[src/rtl/gcd_core.sv]
// Iterative subtract-and-swap Euclid GCD engine. It latches both operands on start,
// iterates to gcd(a,b), then pulses done with the result and the subtraction count.
module gcd_core #(
    parameter int WIDTH = 12
) (
    input  logic             lcdclk,
    input  logic             reset,
    input  logic             start,
    input  logic [WIDTH-1:0] a_in,
    input  logic [WIDTH-1:0] b_in,
    output logic             busy,
    output logic             done,
    output logic [WIDTH-1:0] result,
    output logic [WIDTH:0]   iter_cnt,
    output logic             zero_err
);

    typedef enum logic [1:0] {
        IDLE = 2'b00,
        CALC = 2'b01,
        DONE = 2'b10
    } state_e;

    localparam logic [WIDTH:0] CNT_ONE = {{WIDTH{1'b0}}, 1'b1};

    state_e           state_q, state_d;
    logic [WIDTH-1:0] a_q, a_d;
    logic [WIDTH-1:0] b_q, b_d;
    logic [WIDTH:0]   cnt_q, cnt_d;
    logic [WIDTH-1:0] result_q, result_d;
    logic [WIDTH:0]   iter_q, iter_d;
    logic             zerr_q, zerr_d;

    logic a_zero, b_zero;
    assign a_zero = (a_q == '0);
    assign b_zero = (b_q == '0);

    always_ff @(posedge lcdclk) begin
        if (reset) begin
            state_q  <= IDLE;
            a_q      <= '0;
            b_q      <= '0;
            cnt_q    <= '0;
            result_q <= '0;
            iter_q   <= '0;
            zerr_q   <= 1'b0;
        end else begin
            state_q  <= state_d;
            a_q      <= a_d;
            b_q      <= b_d;
            cnt_q    <= cnt_d;
            result_q <= result_d;
            iter_q   <= iter_d;
            zerr_q   <= zerr_d;
        end
    end

    always_comb begin
        state_d  = IDLE;
        a_d      = a_q;
        b_d      = b_q;
        cnt_d    = cnt_q;
        result_d = result_q;
        iter_d   = iter_q;
        zerr_d   = zerr_q;
        busy     = 1'b0;
        done     = 1'b0;
        case (state_q)
            IDLE: begin
                state_d = IDLE;
                if (start) begin
                    a_d     = a_in;
                    b_d     = b_in;
                    cnt_d   = '0;
                    state_d = CALC;
                end
            end
            CALC: begin
                busy    = 1'b1;
                state_d = CALC;
                // One rule per cycle; subtraction always larger-minus-smaller, so no borrow.
                if (a_zero || b_zero) begin
                    result_d = a_q | b_q;
                    zerr_d   = a_zero && b_zero;
                    iter_d   = cnt_q;
                    state_d  = DONE;
                end else if (a_q == b_q) begin
                    result_d = a_q;
                    zerr_d   = 1'b0;
                    iter_d   = cnt_q;
                    state_d  = DONE;
                end else if (a_q > b_q) begin
                    a_d   = a_q - b_q;
                    cnt_d = cnt_q + CNT_ONE;
                end else begin
                    b_d   = b_q - a_q;
                    cnt_d = cnt_q + CNT_ONE;
                end
            end
            DONE: begin
                done    = 1'b1;
                state_d = IDLE;
            end
            default: state_d = IDLE;
        endcase
    end

    assign result   = result_q;
    assign iter_cnt = iter_q;
    assign zero_err = zerr_q;

endmodule

[config.mk]
export PLATFORM = ihp-sg13g2
export DESIGN_NAME = gcd_core
export DESIGN_NICKNAME = d
export VERILOG_FILES = /design/src/rtl/gcd_core.sv
export SDC_FILE = /design/constraint.sdc
export NUM_CORES = 1
export LEC_CHECK = 0
export BUFFER_PORTS_ARGS = -buffer_cell sg13g2_buf_2
export CAP_MARGIN = 10
export CORE_ASPECT_RATIO = 1.2
export CORE_MARGIN = 20
export CORE_UTILIZATION = 60
export DETAILED_ROUTE_END_ITERATION = 8
export GPL_TIMING_DRIVEN = 0
export PLACE_DENSITY_LB_ADDON = 0.3
export SYNTH_ARGS = -nofsm -noshare
export SYNTH_HDL_FRONTEND = slang
export SYNTH_SLANG_ARGS = --single-unit
[constraint.sdc]
create_clock -name lcdclk -period 5.4 [get_ports lcdclk]
set_clock_uncertainty 0.05 [all_clocks]
set_input_delay 1.08 -clock lcdclk [delete_from_list [all_inputs] [get_ports lcdclk]]
set_output_delay 1.08 -clock lcdclk [all_outputs]
set_load 0.02 [all_outputs]
==> flow_summary.yaml, run 1 <==
run_status:
  status: "finished, violations left"
  violations: "max-fanout violations"
critical_path:
  crit_chain: "buf_4, buf_1, inv_2, a221oi_1, o21ai_1, nand3_1, buf_4, buf_1, and4_2, or2_1, buf_8, buf_1, buf_16, buf_1, a221oi_1, a221oi_1"
  startpoint: "a_q[2]$_SDFFE_PP0P_"
  required_ns: 5.54
  r2r_cells: 16
  path_max_fanout: 8
  worstReg2RegStart: "a_q[2]$_SDFFE_PP0P_"
  cp_slowest_stage_delay_ns: 0.26
  crit_slowest_cell: "buf_1"
  worst-setup-path-type: "flop to flop"
  cp-endpoint: "b_q[11]$_SDFFE_PP0P_"
  crit_top_cell: "buf_1"
  r2r-end: "b_q[11]$_SDFFE_PP0P_"
  start_kind: "flop"
  end_kind: "flop"
  r2r_slack_ns: 2.57
  cp.arrival_ns: 2.97
cts:
  cts_setup_buffers: 0
  numClockSinks: 65
  path_clk_slew_ns: 0.03
  clk_latency_ns: 0.34
  cts_hold_buffers: 0
  post_cts_resized: 0
  clockBufferDepth: 2
  cts_inserted_buffers: 17
  cts_tree: "built"
  htreeDepth: 4
  cts_root_buf: "buf_4"
floorplanning:
  rows: 34
  floorplan.initialDensity_pct: 62.4
  io_pins: 55
  tapCellCount: 0
  die_x_um: 151
  core_sq_um: 14200
  die-height_um: 173
  die-area_sq_um: 26100
synthesis:
  syn_avg_cell_area_sq_um: 13.6
  yosysSeqAreaShare_pct: 36.0
  yosys_warnings: 1
  synth_cell_types: 40
  syn-instance-count: 653
  ys_ff_latch: 65
  netlist_area_sq_um: 8850
global_routing:
  grt_max_degree: 17
  grt_pass1_vias: 5223
  antenna_found_initial: 0
  grt_pass1_wl_um: 34000
  track_usage_pct: 11.5
  gr-total-overflow: 0
placement:
  globalplace.congestion: 0.528
  port_buffers: 53
  post-dp-hpwl_um: 17300
detailed_routing:
  drt-total-wl_um: 22100
  route.metal3.wl_um: 8880
  remaining_drc_errors: 0
  vias: 5515
  top_layer: "Metal5"
  drtIter0Drc: 639
  routedWlPerCell_um: 26.0
  final_antenna_net_count: 0
  wl_metal2_um: 10500
  wl_metal4_um: 2720
  viasPerCell: 6.49
  dr.pass1.iters: 5
timing:
  timing.final.crit_share_pct: 52.5
  maxSlewViolCount: 0
  hold_viol: 0
  slew_headroom_pct: 85.6
  drv_fanout: 1
  period_minus_slack_ns: 2.83
  setup-violations-final: 0
  timing.setup.tns_ns: 0
  rsz0062_at_grt: "false"
  max_freq_mhz: 353
  worstMarginPinSlew_ns: 0.361
cells_and_area:
  fin_nets: 864
  antenna_cells: 0
  areaGrowthSynthToFinish_pct: 20.0
  drive_gt1_share_pct: 13.8
  fillerInstances: 659
hold_path:
  hold_class: "flop to flop"
pwr:
  powerDensity_nw_per_um2: 288
  finalPower_mw: 3.05
  ir_drop_v: 0.00551
  p_leak_nw: 285
job:
  max_cap_viol_count: 0
-- flip-flops by register name (all words and copies together) (netlist names) --
name      count
a_q          12
b_q          12
cnt_q        13
iter_cnt     13
result       12
state_q       2
zero_err      1
-- metrics by stage --
stage	cell area [sq um]	std cells	util (%)	setup WS (ns)	hold slack, ns
2_1_floorplan	9310	717	-	3.38	0.207
4_1_cts	10600	850	74.8	2.67	0.235
3_3_place_gp	9790	770	69.0	3.17	0.223
6_report	10600	850	74.8	2.57	0.232
5_1_grt	10600	850	74.8	2.45	0.263
3_5_place_dp	10100	818	71.5	2.69	0.224
-- logic make-up after synthesis --
family / synth area share, %
XOR/XNOR: 5.41
buffers and inverters: 9.17
AND/OR/NAND/NOR: 30.7
multiplexers: 0.410
flip-flops: 36.0
other: 0.0820
AO/OA/AOI/OAI: 18.2
-- Yosys cell counts (all sizes together) --
| library cell | count | area share (%) |
|---|---|---|
| nor2 | 98 | 8.1 |
| o21ai | 47 | 4.8 |
| tiehi | 1 | 0.082 |
| buf | 62 | 8.0 |
| or2 | 9 | 0.96 |
| inv | 17 | 1.1 |
| dfrbpq | 65 | 36 |
| xor2 | 18 | 3.0 |
| or4 | 4 | 0.66 |
| nor2b | 13 | 1.4 |
| a21oi | 77 | 8.0 |
| a22oi | 15 | 1.8 |
| nand3b | 1 | 0.14 |
| a21o | 7 | 1.0 |
| a221oi | 16 | 2.6 |
| xnor2 | 15 | 2.5 |
| nor4 | 14 | 1.7 |
| and4 | 10 | 1.7 |
| mux2 | 2 | 0.41 |
| and3 | 3 | 0.43 |
| nand2 | 64 | 5.2 |
| nand3 | 23 | 2.4 |
| or3 | 5 | 0.72 |
| nor3 | 26 | 2.8 |
| nand4 | 5 | 0.62 |
| and2 | 13 | 1.3 |
| nand2b | 23 | 2.5 |
-- metal layers --
metal | global-route usage, % | up-vias
Metal5 | 0 | -
Metal4 | 1.99 | 11
Metal2 | 28.7 | 2487
Metal1 | - | 2615
Metal3 | 16.6 | 402
-- layout by cell type, fill, tap and decap left out, drive strengths merged, types with 16 or more instances in the layout --
master and instances:
xor2 18, tiehi 65, a21oi 77, nand3 23
nor3 26, nand2b 23, buf 180, inv 32
nor2 98, nand2 64, o21ai 47, dfrbpq 65
a221oi 16
-- worst max-delay path, delay by kind of cell (launching register included) --
kind                   cells  cell delay (ns)
buffers and inverters      9             1.31
AND/OR/NAND/NOR            3             0.44
AO/OA/AOI/OAI              4             0.71
flip-flops                 1             0.18
-- final cells by class --
class / count / area, sq um / area share (%)
clock inverters: 15 / 81.6 / 0.769
inverters: 17 / 99.8 / 0.940
repair buffers: 101 / 829 / 7.81
flip-flops and latches: 65 / 3180 / 30.0
tie cells: 65 / 472 / 4.44
clock buffers: 17 / 392 / 3.69
multi-input cells: 508 / 4850 / 45.7
plain buffers: 62 / 711 / 6.70
-- power breakdown --
group          total [mW]  switching [mW]  internal, mW
Sequential          0.823          0.0317         0.791
Clock               0.389           0.157         0.232
Combinational        1.84            1.13         0.708
-- worst min path at each step --
stage,startpoint,end,cells past startpoint
after global routing,iter_cnt[9]$_SDFFE_PP0P_,iter_cnt[9]$_SDFFE_PP0P_,2
after global placement,state_q[1]$_SDFF_PP0_,state_q[0]$_SDFF_PP0_,1
after detailed placement,state_q[1]$_SDFF_PP0_,state_q[0]$_SDFF_PP0_,1
final,state_q[1]$_SDFF_PP0_,state_q[0]$_SDFF_PP0_,1
after floorplan,state_q[1]$_SDFF_PP0_,state_q[0]$_SDFF_PP0_,1
after CTS,state_q[1]$_SDFF_PP0_,state_q[0]$_SDFF_PP0_,1
Note: power is estimated with default switching activity, not from simulation.
==> run 2: changes to the inputs <==
--- a/config.mk
+++ b/config.mk
@@ -5,11 +5,12 @@
 export SDC_FILE = /design/constraint.sdc
 export NUM_CORES = 1
 export LEC_CHECK = 0
+export ABC_AREA = 1
 export BUFFER_PORTS_ARGS = -buffer_cell sg13g2_buf_2
 export CAP_MARGIN = 10
 export CORE_ASPECT_RATIO = 1.2
 export CORE_MARGIN = 20
-export CORE_UTILIZATION = 60
+export CORE_UTILIZATION = 53
 export DETAILED_ROUTE_END_ITERATION = 8
 export GPL_TIMING_DRIVEN = 0
 export PLACE_DENSITY_LB_ADDON = 0.3
==> constraint.sdc (replaced) <==
create_clock -name lcdclk -period 2.5 [get_ports lcdclk]
set_clock_uncertainty 0.05 [all_clocks]
set_input_delay 0.5 -clock lcdclk [delete_from_list [all_inputs] [get_ports lcdclk]]
set_output_delay 0.5 -clock lcdclk [all_outputs]
set_load 0.02 [all_outputs]
==> flow_summary.yaml, run 2 <==
run_status:
  status: "finished, violations left"
  violations: "max-fanout violations"
cts:
  cts_setup_buffers: 0
  path_clk_slew_ns: 0.04
  cts_root_buf: "buf_4"
  htreeDepth: 4
  numClockSinks: 65
  cts_tree: "built"
  cts_inserted_buffers: 17
  clockBufferDepth: 2
  clk_latency_ns: 0.33
global_routing:
  track_usage_pct: 9.19
  grt_pass1_wl_um: 26100
  gr-total-overflow: 0
  grt_pass1_vias: 4026
  grt_max_degree: 17
  antenna_found_initial: 0
critical_path:
  end_kind: "flop"
  cp.arrival_ns: 2.44
  start_kind: "flop"
  crit_family: "buffers and inverters"
  crit_buf_inv: 8
  r2r_slack_ns: 0.21
  crit_chain: "nor4_1, nand3_1, nor2_2, inv_1, nand2_1, buf_4, buf_1, nand2b_1, nand2_1, buf_4, buf_1, inv_8, buf_8, buf_1, o21ai_1, a21oi_1"
  cp_slowest_stage_delay_ns: 0.24
  path_max_fanout: 8
  required_ns: 2.65
  crit_slowest_cell: "dfrbpq_1"
  worst-setup-path-type: "flop to flop"
  crit_top_cell: "buf_1"
detailed_routing:
  routedWlPerCell_um: 23.6
  viasPerCell: 5.86
  drt-total-wl_um: 16800
  final_antenna_net_count: 0
  remaining_drc_errors: 0
  vias: 4186
  drtIter0Drc: 295
  dr.pass1.iters: 4
placement:
  post-dp-hpwl_um: 13200
  post-place-cells: 682
  globalplace.congestion: 0.488
  port_buffers: 54
  place_ws_ns: 0.188
synthesis:
  synth_cell_types: 33
  synthDominantCellAreaShare_pct: 42.2
  netlist_area_sq_um: 7550
  yosys_warnings: 1
  synth_flop_cell: "dfrbpq_1"
  yosysSeqAreaShare_pct: 42.2
  netlist_top_cells_count: "102 x a21oi_1, 65 x dfrbpq_1, 65 x o21ai_1"
  yosysMostFrequentCell: "a21oi_1"
  yosys.area.top_type: "dfrbpq_1"
  syn_avg_cell_area_sq_um: 13.9
  ys_ff_latch: 65
  syn-instance-count: 542
  synth_area_leaders: "dfrbpq_1 42%, a21oi_1 12%, o21ai_1 7.8%"
pwr:
  powerDensity_nw_per_um2: 614
  ir_drop_v: 0.00864
  finalPower_mw: 5.62
  p_leak_nw: 322
floorplanning:
  die-height_um: 171
  rows: 33
  die_x_um: 149
  floorplan.initialDensity_pct: 55.8
  tapCellCount: 0
  die-area_sq_um: 25400
  io_pins: 55
  core_sq_um: 13500
timing:
  setup-violations-final: 0
  hold_viol: 0
  period_minus_slack_ns: 2.29
  drv_fanout: 1
  max_freq_mhz: 436
  worst_slack_ns: 0.209
  timing.setup.tns_ns: 0
  maxSlewViolCount: 0
  rsz0062_at_grt: "false"
  worstMarginPinSlew_ns: 0.326
  timing.final.crit_share_pct: 91.6
  slew_headroom_pct: 87.0
cells_and_area:
  final_cell_mix: "102 x a21oi_1, 77 x inv_1, 65 x o21ai_1, 65 x dfrbpq_1, 65 x tiehi"
  drive_gt1_share_pct: 22.3
  multiInputGateArea_sq_um: 3540
  final_common_cell: "a21oi_1"
  fillerInstances: 709
  fin_nets: 728
  regArea_sq_um: 3180
  final_cells: 714
  antenna_cells: 0
  areaGrowthSynthToFinish_pct: 21.2
hold_path:
  hold_class: "flop to flop"
job:
  max_cap_viol_count: 0
==> run 2: layout make-up <==
class,count,share of cell area (%)
multi-input combinational,378,38.7
buffer,25,4.24
sequential,65,34.8
clock buffer,17,4.28
tie,65,5.15
inverter,73,4.88
timing repair buffer,76,7.10
clock inverter,15,0.892
==> run 2: cells by family (layout without fill, tap and decap cells) <==
group                  Yosys count  count (layout)  share of synthesized area, %
buffers and inverters           98             206                          11.1
flip-flops                      65              65                          42.2
AO/OA/AOI/OAI                  190             190                          24.0
AND/OR/NAND/NOR                182             182                          21.6
XOR/XNOR                         6               6                          1.15
other                            1              65                        0.0961
==> run 2: worst paths after layout <==
check	from	endpoint	cells after the start
setup / recovery	a_q[5]$_SDFFE_PP0P_	result[10]$_SDFFE_PP0P_	16
hold / removal	state_q[1]$_SDFF_PP0_	state_q[0]$_SDFF_PP0_	1
setup reg to reg	a_q[5]$_SDFFE_PP0P_	result[10]$_SDFFE_PP0P_	16
hold reg to reg	state_q[1]$_SDFF_PP0_	state_q[0]$_SDFF_PP0_	1
==> run 2: per-stage QoR <==
stage | cell area [sq um] | hold WS, ns | utilization (%)
finish | 9150 | 0.231 | 67.6
global route | 9150 | 0.242 | 67.6
global placement | 8510 | 0.208 | 62.9
CTS | 9140 | 0.230 | 67.6
floorplan | 8020 | 0.198 | -
detailed placement | 8670 | 0.224 | 64.1
==> run 2: routing by layer <==
| metal | GRT usage, % | vias up | wire length [um] | share of wire, % |
|---|---|---|---|---|
| Metal1 | - | 2124 | - | - |
| Metal3 | 13.0 | 185 | 6720 | 40 |
| Metal2 | 24.9 | 1877 | 8910 | 53 |
| Metal5 | 0 | - | 0 | 0 |
| Metal4 | 0.292 | 0 | 1210 | 7.2 |
==> run 2: worst register-to-register path: stages, from the launching register on <==
cell and delay (ns):
dfrbpq_1 0.24, nor4_1 0.21, nand3_1 0.13, nor2_2 0.15, inv_1 0.06, nand2_1 0.05, buf_4 0.10, buf_1 0.19
nand2b_1 0.12, nand2_1 0.07, buf_4 0.10, buf_1 0.19, inv_8 0.07, buf_8 0.08, buf_1 0.19, o21ai_1 0.10
a21oi_1 0.07
==> run 2: power breakdown <==
part           total (mW)  internal [mW]  switching [mW]
sequential           2.03           1.83           0.199
clock               0.834          0.500           0.335
combinational        2.75          0.990            1.76
total                5.62           3.32            2.30
==> run 2: repair_timing <==
| action | CTS | global route |
|---|---|---|
| setup endpoints to repair | 0 | 13 |
| resized for setup | 0 | 1 |
| hold buffers | 0 | 0 |
==> run 3: changes to the inputs <==
--- a/config.mk
+++ b/config.mk
@@ -7,12 +7,11 @@
 export LEC_CHECK = 0
 export ABC_AREA = 1
 export BUFFER_PORTS_ARGS = -buffer_cell sg13g2_buf_2
-export CAP_MARGIN = 10
+export CAP_MARGIN = 25
 export CORE_ASPECT_RATIO = 1.2
 export CORE_MARGIN = 20
 export CORE_UTILIZATION = 53
 export DETAILED_ROUTE_END_ITERATION = 8
-export GPL_TIMING_DRIVEN = 0
 export PLACE_DENSITY_LB_ADDON = 0.3
 export SYNTH_ARGS = -nofsm -noshare
 export SYNTH_HDL_FRONTEND = slang
==> flow_summary.yaml, run 3 (same netlist as run 2, synthesis figures left out) <==
run_status:
  status: "finished, violations left"
  violations: "max-fanout violations"
timing:
  worst_slack_ns: 0.465
  slew_headroom_pct: 85.7
  period_minus_slack_ns: 2.03
  timing.final.crit_share_pct: 81.4
  maxSlewViolCount: 0
  rsz0062_at_grt: "false"
  setup-violations-final: 0
  drv_fanout: 1
  worstMarginPinSlew_ns: 0.357
  hold_viol: 0
  timing.setup.tns_ns: 0
  max_freq_mhz: 491
global_routing:
  grt_pass1_vias: 3913
  grt_pass1_wl_um: 24500
  antenna_found_initial: 0
  gr-total-overflow: 0
  track_usage_pct: 8.61
  grt_max_degree: 17
cts:
  clockBufferDepth: 2
  clk_latency_ns: 0.33
  cts_hold_buffers: 0
  path_clk_slew_ns: 0.03
  cts_tree: "built"
  cts_inserted_buffers: 17
  post_cts_resized: 0
  numClockSinks: 65
  cts_setup_buffers: 0
  htreeDepth: 4
  cts_root_buf: "buf_4"
critical_path:
  worstReg2RegStart: "b_q[2]$_SDFFE_PP0P_"
  cp_slowest_stage_delay_ns: 0.31
  start_kind: "flop"
  r2r_cells: 11
  r2r_slack_ns: 0.47
  required_ns: 2.66
  cp.arrival_ns: 2.20
  startpoint: "b_q[2]$_SDFFE_PP0P_"
  worst-setup-path-type: "flop to flop"
  crit_chain: "xnor2_1, nand2_2, nor2_2, nand4_1, nand2b_1, nand2_1, buf_1, buf_1, buf_1, o21ai_1, a21oi_1"
  end_kind: "flop"
  path_max_fanout: 8
  r2r-end: "iter_cnt[2]$_SDFFE_PP0P_"
  crit_top_cell: "buf_1"
  crit_slowest_cell: "xnor2_1"
job:
  max_cap_viol_count: 0
detailed_routing:
  wl_metal4_um: 872
  drt-total-wl_um: 15500
  route.metal3.wl_um: 6160
  drtIter0Drc: 307
  routedWlPerCell_um: 22.3
  remaining_drc_errors: 0
  dr.pass1.iters: 4
  final_antenna_net_count: 0
  viasPerCell: 5.76
  vias: 4008
  wl_metal2_um: 8470
floorplanning:
  die_x_um: 149
  io_pins: 55
  floorplan.initialDensity_pct: 55.8
  die-area_sq_um: 25400
  tapCellCount: 0
  rows: 33
  die-height_um: 171
  core_sq_um: 13500
cells_and_area:
  final_cell_mix: "102 x a21oi_1, 77 x inv_1, 65 x o21ai_1, 65 x dfrbpq_1, 65 x tiehi"
  areaGrowthSynthToFinish_pct: 16.6
  fin_util_pct: 65.1
  fillerInstances: 748
  final_common_cell: "a21oi_1"
  drive_gt1_share_pct: 20.4
  antenna_cells: 0
  fin_nets: 710
  final_cells: 696
hold_path:
  hold_class: "flop to flop"
  hp-start: "iter_cnt[1]$_SDFFE_PP0P_"
  hold_end: "iter_cnt[1]$_SDFFE_PP0P_"
  hold_depth: 2
pwr:
  p_comb_share_pct: 46.6
  p_leak_nw: 331
  switchingPower_mw: 2.21
  ir_drop_v: 0.00928
  seqPwrFrac_pct: 38.1
  finalPower_mw: 5.37
  p_int_mw: 3.15
  swShare_pct: 41.2
  clock_power_share_pct: 15.3
  powerDensity_nw_per_um2: 609
placement:
  post-place-cells: 664
  port_buffers: 54
  globalplace.congestion: 0.489
  place_ws_ns: 0.496
  post-dp-hpwl_um: 12300
-- run 3: worst max-delay path by stage --
stage,to,depth (start not counted)
detailed placement,iter_cnt[2]$_SDFFE_PP0P_,11
global route,iter_cnt[1]$_SDFFE_PP0P_,11
finish,iter_cnt[2]$_SDFFE_PP0P_,11
CTS,iter_cnt[2]$_SDFFE_PP0P_,11
floorplan,a_q[5]$_SDFFE_PP0P_,17
global placement,iter_cnt[1]$_SDFFE_PP0P_,11
-- run 3: layer usage --
metal	track usage [%]	vias to the layer above	part of all wire [%]
Metal1	-	2087	-
Metal4	0.110	2	5.6
Metal3	12.1	130	40
Metal2	23.6	1789	55
Metal5	0	-	0.097
-- run 3: cell type report --
cell class / count / area (sq um) / share of cell area, %
Multi-Input combinational cell: 378 / 3530 / 40.0
Sequential cell: 65 / 3180 / 36.1
Clock buffer: 17 / 392 / 4.45
Tie cell: 65 / 472 / 5.36
Inverter: 73 / 446 / 5.07
Timing Repair Buffer: 83 / 706 / 8.01
Clock inverter: 15 / 81.6 / 0.927
-- run 3: power by group through the flow --
stage | clock network [mW] | registers [mW] | logic, mW
floorplan | 0 | 2.02 | 1.99
global placement | 0 | 2.05 | 2.41
detailed placement | 0 | 2.05 | 2.45
CTS | 0.835 | 2.04 | 2.47
global route | 0.888 | 2.07 | 2.77
finish | 0.820 | 2.04 | 2.50
-- run 3: critical path: cells and delay by family, from the launching register on --
family / cells / cell delay (ns)
xor+xnor: 1 / 0.31
simple gates: 5 / 0.66
flops: 1 / 0.26
buf+inv: 3 / 0.48
compound gates: 2 / 0.15
-- run 3: stage by stage --
step,hold slack [ns],instance area (sq um)
6_report,0.237,8810
5_1_grt,0.251,8810
4_1_cts,0.241,8810
3_5_place_dp,0.231,8340
3_3_place_gp,0.212,8340
2_1_floorplan,0.198,8020
